File: config.mk
export PLATFORM = asap7
export DESIGN_NAME = avl_burst_writer_flat
export DESIGN_NICKNAME = d
export VERILOG_FILES = /design/src/rtl/avl_burst_writer_if.sv /design/src/rtl/avl_burst_writer.sv /design/src/flat_wrapper.sv
export SDC_FILE = /design/constraint.sdc
export NUM_CORES = 1
export LEC_CHECK = 0
export BUFFER_PORTS_ARGS = -buffer_cell BUFx2_ASAP7_75t_R
export CORE_UTILIZATION = 30
export CORNER = BC
export DETAILED_ROUTE_END_ITERATION = 16
export HOLD_SLACK_MARGIN = 3.0
export PLACE_DENSITY_LB_ADDON = 0.25
export SLEW_MARGIN = 10
export SYNTH_ARGS = -nofsm -noshare
export SYNTH_HDL_FRONTEND = slang
export SYNTH_SLANG_ARGS = --single-unit
File: constraint.sdc
# times in ps, capacitances in fF
create_clock -name clk -period 290 [get_ports clk]
set_clock_uncertainty 10 [all_clocks]
set_input_delay 58 -clock clk [delete_from_list [all_inputs] [get_ports clk]]
set_output_delay 58 -clock clk [all_outputs]
set_load 2 [all_outputs]
File: src/rtl/avl_burst_writer_if.sv
// Avalon-style burst write bus between a burst initiator and an SDRAM
// controller slave port.
//   master: drives address, byte enables, write/read strobes, write data,
//           begin-burst flag, burst count and response-ready; samples wait_request.
//   slave : the mirror image.
interface avl_burst_writer_if;
    logic [31:0] avl_address;
    logic [3:0]  avl_byte_en;
    logic        avl_write;
    logic        avl_read;
    logic [31:0] avl_write_data;
    logic        avl_begin_burst_transfer;
    logic [7:0]  avl_burst_count;
    logic        avl_wait_request;
    logic        avl_resp_ready;

    modport master (
        output avl_address,
        output avl_byte_en,
        output avl_write,
        output avl_read,
        output avl_write_data,
        output avl_begin_burst_transfer,
        output avl_burst_count,
        output avl_resp_ready,
        input  avl_wait_request
    );

    modport slave (
        input  avl_address,
        input  avl_byte_en,
        input  avl_write,
        input  avl_read,
        input  avl_write_data,
        input  avl_begin_burst_transfer,
        input  avl_burst_count,
        input  avl_resp_ready,
        output avl_wait_request
    );
endinterface

File: src/rtl/avl_burst_writer.sv
// Burst write initiator: moves a 32-bit word stream into memory as a series
// of Avalon bursts of at most BURST_MAX beats at consecutive byte addresses,
// then pulses done.
//   clk, rest      : clock, synchronous active-high reset
//   cfg_start      : one-cycle start strobe (dropped while a transfer runs)
//   cfg_base_addr  : byte start address (low two bits ignored)
//   cfg_words      : number of words to move
//   busy, done     : transfer in progress / one-cycle completion pulse
//   s_data/s_valid/s_ready : producer stream
//   avl            : Avalon burst master port
module avl_burst_writer #(
    parameter int unsigned BURST_MAX = 64,
    parameter int unsigned LEN_W     = 24
) (
    input  logic                  clk,
    input  logic                  rest,
    input  logic                  cfg_start,
    input  logic [31:0]           cfg_base_addr,
    input  logic [LEN_W-1:0]      cfg_words,
    output logic                  busy,
    output logic                  done,
    input  logic [31:0]           s_data,
    input  logic                  s_valid,
    output logic                  s_ready,
    avl_burst_writer_if.master    avl
);

    localparam int unsigned CNT_W  = 8;
    localparam int unsigned WADR_W = 30;

    typedef enum logic [1:0] {
        IDLE  = 2'd0,
        ARM   = 2'd1,
        BURST = 2'd2,
        DONE  = 2'd3
    } state_t;

    state_t              state;
    logic [WADR_W-1:0]   addr_word;   // next burst start, in 32-bit words
    logic [LEN_W-1:0]    remaining;
    logic [CNT_W-1:0]    beat;
    logic                first;

    logic                in_burst;
    logic                accept;
    logic                last_beat;
    logic [CNT_W-1:0]    burst_len;
    logic                unused_addr_lsb;

    // Byte-lane bits of the base address carry no information.
    assign unused_addr_lsb = ^cfg_base_addr[1:0];

    // Length of the next burst: whatever is left, capped at BURST_MAX.
    assign burst_len = (remaining > LEN_W'(BURST_MAX)) ? CNT_W'(BURST_MAX)
                                                       : CNT_W'(remaining);

    // Stream and bus strobes follow the state directly so a beat can move
    // every cycle; address and count come from registers.
    assign in_burst  = (state == BURST);
    assign accept    = in_burst & s_valid & ~avl.avl_wait_request;
    assign last_beat = (beat == (avl.avl_burst_count - CNT_W'(1)));

    assign avl.avl_write                = in_burst & s_valid;
    assign avl.avl_begin_burst_transfer = in_burst & first & s_valid;
    assign avl.avl_byte_en              = (in_burst & s_valid) ? 4'hF : 4'h0;
    assign avl.avl_write_data           = s_data;
    assign avl.avl_read                 = 1'b0;
    assign avl.avl_resp_ready           = 1'b0;
    assign s_ready                      = in_burst & ~avl.avl_wait_request;

    // Transfer sequencer.
    always_ff @(posedge clk) begin
        if (rest) begin
            state               <= IDLE;
            addr_word           <= '0;
            remaining           <= '0;
            beat                <= '0;
            first               <= 1'b0;
            avl.avl_address     <= '0;
            avl.avl_burst_count <= '0;
            busy                <= 1'b0;
            done                <= 1'b0;
        end else begin
            done <= 1'b0;
            case (state)
                IDLE: begin
                    if (cfg_start) begin
                        addr_word <= cfg_base_addr[31:2];
                        remaining <= cfg_words;
                        busy      <= 1'b1;
                        if (cfg_words == '0) begin
                            state <= DONE;
                            done  <= 1'b1;
                        end else begin
                            state <= ARM;
                        end
                    end
                end
                ARM: begin
                    avl.avl_address     <= {addr_word, 2'b00};
                    avl.avl_burst_count <= burst_len;
                    beat                <= '0;
                    first               <= 1'b1;
                    state               <= BURST;
                end
                BURST: begin
                    if (accept) begin
                        beat      <= beat + CNT_W'(1);
                        remaining <= remaining - LEN_W'(1);
                        first     <= 1'b0;
                        if (last_beat) begin
                            addr_word <= addr_word + WADR_W'(avl.avl_burst_count);
                            // remaining still holds the pre-decrement value here
                            if (remaining == LEN_W'(1)) begin
                                state <= DONE;
                                done  <= 1'b1;
                            end else begin
                                state <= ARM;
                            end
                        end
                    end
                end
                DONE: begin
                    busy  <= 1'b0;
                    state <= IDLE;
                end
                default: state <= IDLE;
            endcase
        end
    end

endmodule

File: src/flat_wrapper.sv
// flat-port wrapper written by rule: the top's interface ports become plain ports
module avl_burst_writer_flat 
#(
    parameter int unsigned BURST_MAX = 64,
    parameter int unsigned LEN_W     = 24
)
  (clk, rest, cfg_start, cfg_base_addr, cfg_words, busy, done, s_data, s_valid, s_ready, avl_avl_address, avl_avl_byte_en, avl_avl_write, avl_avl_read, avl_avl_write_data, avl_avl_begin_burst_transfer, avl_avl_burst_count, avl_avl_resp_ready, avl_avl_wait_request);
  avl_burst_writer_if avl_i ();
  input  logic clk;
  input  logic rest;
  input  logic cfg_start;
  input  logic [31:0] cfg_base_addr;
  input  logic [LEN_W-1:0] cfg_words;
  output logic busy;
  output logic done;
  input  logic [31:0] s_data;
  input  logic s_valid;
  output logic s_ready;
  output wire logic [$bits(avl_i.avl_address)-1:0] avl_avl_address;
  output wire logic [$bits(avl_i.avl_byte_en)-1:0] avl_avl_byte_en;
  output wire logic [$bits(avl_i.avl_write)-1:0] avl_avl_write;
  output wire logic [$bits(avl_i.avl_read)-1:0] avl_avl_read;
  output wire logic [$bits(avl_i.avl_write_data)-1:0] avl_avl_write_data;
  output wire logic [$bits(avl_i.avl_begin_burst_transfer)-1:0] avl_avl_begin_burst_transfer;
  output wire logic [$bits(avl_i.avl_burst_count)-1:0] avl_avl_burst_count;
  output wire logic [$bits(avl_i.avl_resp_ready)-1:0] avl_avl_resp_ready;
  input wire logic [$bits(avl_i.avl_wait_request)-1:0] avl_avl_wait_request;
  assign avl_avl_address = avl_i.avl_address;
  assign avl_avl_byte_en = avl_i.avl_byte_en;
  assign avl_avl_write = avl_i.avl_write;
  assign avl_avl_read = avl_i.avl_read;
  assign avl_avl_write_data = avl_i.avl_write_data;
  assign avl_avl_begin_burst_transfer = avl_i.avl_begin_burst_transfer;
  assign avl_avl_burst_count = avl_i.avl_burst_count;
  assign avl_avl_resp_ready = avl_i.avl_resp_ready;
  assign avl_i.avl_wait_request = avl_avl_wait_request;
  avl_burst_writer #(.BURST_MAX(BURST_MAX), .LEN_W(LEN_W)) u_core (.clk(clk), .rest(rest), .cfg_start(cfg_start), .cfg_base_addr(cfg_base_addr), .cfg_words(cfg_words), .busy(busy), .done(done), .s_data(s_data), .s_valid(s_valid), .s_ready(s_ready), .avl(avl_i));
endmodule
==> run metrics, run 1 <==
status complete, no violations; CP endpoint kind output port; Antenna Violating Nets Remaining 0; final net count 966; switching share of power 37.8%; normalized max-slew margin 68.8%; Placed Instances 992; Comb pwr share 40.8%; Sequential cell area 30.3 um2; Cell Chain, Critical Path INVx1 > BUFx3 > AND3x1 > AND2x2 > BUFx2; PostCTS Resize Cnt 0; Pre-antenna DRT Iters 4; post-route setup TNS 0 ps; Post-Place Worst Slack around 7.1 ps; Worst R2R End u_core.addr_word[16]; CTS sink count 104; sequential area share after synthesis 31.0%; Core ar. 320 um2; post-route cell area ~110 um2; Leak 65.4 nW; Vias around 7500; CP peak stage delay 44 ps; Achievable Freq 3.58 GHz; # fillers 1604; global-route wire length before repair 3700 um; CTS clock-pin slew for the worst setup and hold paths 26 ps; most frequent cells in the layout INVx1, BUFx2, DFFHQNx1, AO21x1, OR3x1; CP Class flop to output port; H-tree levels 3; Initial DRC Count roughly 130; HPWL Detailed 1760 um; largest net degree at the start of global routing 44; Antenna Cells 0; footprint of the multi-input gates 54.3 um2; dpl cell area approximately 100 um2; worst-skew pair later-pin latency 53 ps; HP Class primary input to flop; power per cell area 18100 nW/um2; Period minus WS final 280 ps; fin crit share 96.4%; hold depth 3; hold_sp cfg_base_addr[21]; Int Pwr about 1.2 mW; CTS tree built; GPL Wtd Cong between 0.5 and 0.6; ys async rst share 0%; die area 402 um2; commonest non-fill, non-tap cell in the layout INVx1; Yosys cell types 42; Hold Path End u_core.addr_word[19]; Layout area overhead 9.70%; Inserted Clock Buffers 9; Least-Margin Pin Slew approximately 100 ps; Reg power frac about 41%; setup ws final 10.3 ps; Setup crit start kind flop; Crit path max-delay family buffers and inverters; Die Y 20.0 um; reg2reg path depth 7; clock power share 18.5%; Tot GR Track Use 7.20%; critical path required time 222 ps; num ports 176; setup slack, reg-to-reg 11 ps; worst path buffer plus inverter count 3; CTS max path bufs 2; vias in the first global route 6763; total grt overflow 0; Cells after Synth 819; Max-Cap Viols 0; Initial Util 30.5%; # rows between 60 and 70; Hold WS 13.3 ps; Psw 0.735 mW; CTS root buf BUFx4; ratio of cells with drive above 1 in the final layout 35.3%; Ys Warns 1; most used flip-flop cell after synthesis DFFHQNx1; reg2reg start u_core.avl.avl_burst_count[0]; crit path DAT 212 ps; DRT Wirelength roughly 2400 um; DR vias/cell 7.47; WL/cell 2.41 um; Max IR drop VDD between 3000 and 4000 uV; worst-path fanout max 8; RSZ-0062 raised after global routing false; final hold vios 0; Max Slew Vio Count 0; Residual DRC 0; die width 20.0 um; non-filler cells, final just over 1000; Netlist Area Pre-Place 97.7 um2; Port Buf Inserts 104; flop and latch count out of synthesis roughly 100; slowest cell on the critical path DFFHQNx1; Mean Syn Cell Area 0.119 um2; final setup fails 0
metal layers:
layer  wire length, um  vias to the layer above  global-route usage (%)
M7                   0                        -                       0
M6                   1                        0                  0.0937
M5                  76                       14                    1.99
M4                 197                      107                    1.94
M3                1090                      395                    13.3
M2                1070                     4092                    17.9
M1                   -                     2933                       -
state kept, by name, summed over array words and instances, names as in the netlist:
register	cells
u_core.beat	8
u_core.remaining	24
u_core.busy	1
u_core.first	1
u_core.done	1
u_core.avl.avl_address	30
u_core.addr_word	30
u_core.avl.avl_burst_count	7
u_core.state	2
synth_stat cells (all sizes together) (3+ instances only):
cell type  count  share of area (%)
OAI21         26                3.1
AO22           4               0.54
OR5            4               0.48
AOI22          3               0.45
AND3          29                2.6
OA21          35                3.7
INV          112                5.0
OR2            7               0.63
MAJ            4               0.54
XOR2           8                1.3
NAND3          3               0.49
AO221         12                1.8
NAND2         37                3.3
AND5           4               0.48
BUF          105                8.3
XNOR2         11                1.8
NOR2          24                2.1
AOI21         12                1.4
OR3           42                3.8
AND2          37                3.4
OR4           27                2.8
AND4          13                1.4
AO32          23                2.7
AOI221        14                2.9
AO21          52                4.7
OAI22          8                1.2
OA22           5               0.75
OA211         39                4.7
AOI211         5               0.90
NOR3           6               0.98
DFFHQN       104                 31
power groups by stage:
| stage | clock, mW | combinational [mW] | sequential, mW |
|---|---|---|---|
| final | 0.359 | 0.792 | 0.792 |
| after global routing | 0.381 | 0.828 | 0.799 |
| after CTS | 0.366 | 0.791 | 0.792 |
| after detailed placement | 0 | 0.789 | 0.814 |
| after global placement | 0 | 0.791 | 0.815 |
| after floorplan | 0 | 0.685 | 0.796 |
through the flow:
| step | util (%) | power [mW] |
|---|---|---|
| detailed placement | 32.7 | 1.60 |
| CTS | 33.4 | 1.95 |
| floorplan | - | 1.48 |
| global route | 33.4 | 2.01 |
| finish | 33.4 | 1.94 |
| global placement | 32.7 | 1.61 |
how the worst max path moves through the flow:
stage | startpoint | to | slack (ps) | depth (start not counted)
after CTS | u_core.state[1] | avl_avl_begin_burst_transfer | 7 | 5
after detailed placement | u_core.avl.avl_burst_count[0] | u_core.addr_word[13] | 7 | 9
after floorplan | u_core.avl.avl_burst_count[1] | u_core.addr_word[25] | 29 | 11
after global placement | u_core.avl.avl_burst_count[0] | u_core.addr_word[13] | 10 | 9
final | u_core.state[1] | avl_avl_begin_burst_transfer | 10 | 5
after global routing | u_core.state[1] | avl_avl_begin_burst_transfer | 0.3 | 5
kinds of logic (layout without fill, tap and decap cells):
logic type                 Yosys count  count (layout)  share of synthesized area, %
other                                1               5                        0.0448
and+or+nand+nor                    233             233                          22.5
AOI/OAI and AO/OA                  240             240                          29.2
buffers and inverters              217             271                          13.4
xor gates and xnor gates            19              19                          3.13
adders and majority gates            5               5                         0.746
DFF                                104             104                          31.0
layout make-up:
class                   count  area share [%]
tie cells                   5           0.204
multi-input cells         497            50.7
clock buffers              12            1.40
inverters                 112            4.57
repair buffers            143            10.6
well taps                 132            3.59
clock inverters             4           0.653
flip-flops and latches    104            28.3
worst min-delay path: stages:
cell and delay (ps):
BUFx2 11, OAI21x1 8, AOI221x1 11
repair_timing:
item                       CTS  global route
setup buffers                0             1
setup endpoints to repair    0             3
hold buffers                 0             0
No activity file was read; power rests on OpenSTA's default activity.
==> run 2, diff against run 1 <==
CORE_ASPECT_RATIO = 1.2   (was unset)
PLACE_DENSITY = 0.49   (was unset)
PLACE_DENSITY_LB_ADDON = unset   (was 0.25)
SKIP_CTS_REPAIR_TIMING = 1   (was unset)
==> run 2 against run 1 <==
  * Power increased by 2.8%
  * Count of clock-buffer cells in the layout is 1 higher
  * Register-to-register slack lost 3 ps
  * Critical endpoint is now u_core.addr_word[16]
  * Largest power group is now combinational cells
==> run metrics, run 2 (synthesis results as in run 1) <==
worst-skew pair later-pin latency 54 ps; Crit path max-delay family compound AO/OA/AOI/OAI gates; die width 18.5 um; non-filler cells, final approximately 1000; Cell Chain, Critical Path AND4x2 > XNOR2x1 > OA22x2 > AOI211x1 > AO21x1 > NAND2x1 > AO221x1; Int Pwr 1.27 mW; Leak 66.0 nW; critical path required time 323 ps; commonest non-fill, non-tap cell in the layout INVx1; fin crit share between 90% and 100%; Residual DRC 0; GPL Wtd Cong roughly 0.56; ratio of cells with drive above 1 in the final layout about 35%; hold_sp cfg_words[21]; CTS clock-pin slew for the worst setup and hold paths 28 ps; grt M3 use 14.8%; most frequent cells in the layout INVx1, BUFx2, DFFHQNx1, AO21x1, OR3x1; HPWL Detailed 1820 um; worst-path fanout max 7; reg2reg path depth 7; Placed Instances 1006; CP Class flop to flop; num ports 176; final setup fails 0; M2 global-route usage between 10% and 20%; clock power share between 20% and 30%; Initial DRC Count roughly 230; CTS sink count 104; grt peak-use layer M2; # fillers about 1600; Vias 7472; largest net degree at the start of global routing 44; normalized max-slew margin 70.0%; WL/cell 2.46 um; HP Class primary input to flop; CP endpoint kind flop; Period minus WS final 282 ps; final hold vios 0; Comb pwr share approximately 40%; Port Buf Inserts between 100 and 150; Setup crit start kind flop; vias in the first global route 6836; slowest cell on the critical path DFFHQNx1; Reg power frac 39.4%; status complete, no violations; RSZ-0062 raised after global routing false; Inserted Clock Buffers 9; Layout area overhead 10.6%; Tot GR Track Use 7.37%; post-route setup TNS 0 ps; crit path DAT around 310 ps; Die Y about 22 um; Max IR drop VDD 6290 uV; Pre-antenna DRT Iters 4; final net count approximately 970; DR vias/cell 7.30; Antenna Cells 0; CTS max path bufs 2; H-tree levels 3; total grt overflow 0; Psw 0.729 mW; CTS tree built; Least-Margin Pin Slew ~96 ps; Achievable Freq 3.55 GHz; Antenna Violating Nets Remaining 0; Worst R2R End u_core.addr_word[16]; worst path buffer plus inverter count 0; DRT Wirelength 2520 um; switching share of power between 30% and 40%; Core ar. approximately 320 um2; hold depth 3; # rows 72; setup slack, reg-to-reg 8 ps; Initial Util 30.6%; Max Slew Vio Count 0; power per cell area roughly 18000 nW/um2; CP peak stage delay 56 ps; CTS root buf BUFx4; biggest regs u_core.addr_word (30), u_core.avl.avl_address (30), u_core.remaining (24); Max-Cap Viols 0; global-route wire length before repair 3770 um; reg2reg start u_core.avl.avl_burst_count[0]; GR Layer Usage M4 1.70%; Hold Path End u_core.remaining[21]; die area 402 um2
[run 2: area by class of cell]
cell class | instances | area [um2] | share of cell area (%)
inverter | 112 | 4.90 | 4.53
sequential | 104 | 30.3 | 28.1
tap | 144 | 4.20 | 3.89
clock buffer | 13 | 2.10 | 1.94
clock inverter | 3 | 0.496 | 0.459
multi-input combinational | 497 | 54.3 | 50.3
tie | 5 | 0.219 | 0.202
timing repair buffer | 145 | 11.5 | 10.6
[run 2: power by group through the flow]
stage / Clock [mW] / Combinational (mW) / Sequential, mW
after floorplan: 0 / 0.685 / 0.796
after global placement: 0 / 0.799 / 0.811
after detailed placement: 0 / 0.801 / 0.811
after CTS: 0.415 / 0.803 / 0.788
after global routing: 0.428 / 0.841 / 0.795
final: 0.409 / 0.801 / 0.787
[run 2: routing by layer]
layer	routed length (um)	up-vias	share of wire (%)
M1	-	2939	-
M2	1040	4073	41
M6	0	0	0
M3	1230	344	49
M7	0	-	0
M4	177	112	7.0
M5	74	4	2.9
[run 2: stage by stage]
| step | total power, mW | worst slack (ps) | utilization (%) | area (um2) | hold WS [ps] |
|---|---|---|---|---|---|
| 6_report | 2.00 | 8.07 | 33.9 | 108 | 14.3 |
| 5_1_grt | 2.06 | 3.38 | 33.9 | 108 | 11.5 |
| 4_1_cts | 2.01 | 5.23 | 33.8 | 108 | 11.7 |
| 3_5_place_dp | 1.61 | 4.61 | 33.0 | 105 | 26.6 |
| 3_3_place_gp | 1.61 | 6.51 | 33.0 | 105 | 26.2 |
| 2_1_floorplan | 1.48 | 29.4 | - | 97.9 | 28.4 |
[run 2: worst min-delay path, cell delays in order]
cell and delay [ps]:
BUFx2 12, OAI21x1 9, AOI221x1 10
[run 2: worst max path at each step]
stage | start | end | slack [ps] | depth (start not counted)
after global routing | u_core.avl.avl_burst_count[0] | u_core.addr_word[3] | 3 | 8
after CTS | u_core.avl.avl_burst_count[0] | u_core.addr_word[13] | 5 | 9
after detailed placement | u_core.avl.avl_burst_count[0] | u_core.addr_word[13] | 5 | 9
after floorplan | u_core.avl.avl_burst_count[1] | u_core.addr_word[25] | 29 | 11
after global placement | u_core.avl.avl_burst_count[0] | u_core.addr_word[13] | 7 | 9
final | u_core.avl.avl_burst_count[0] | u_core.addr_word[16] | 8 | 7
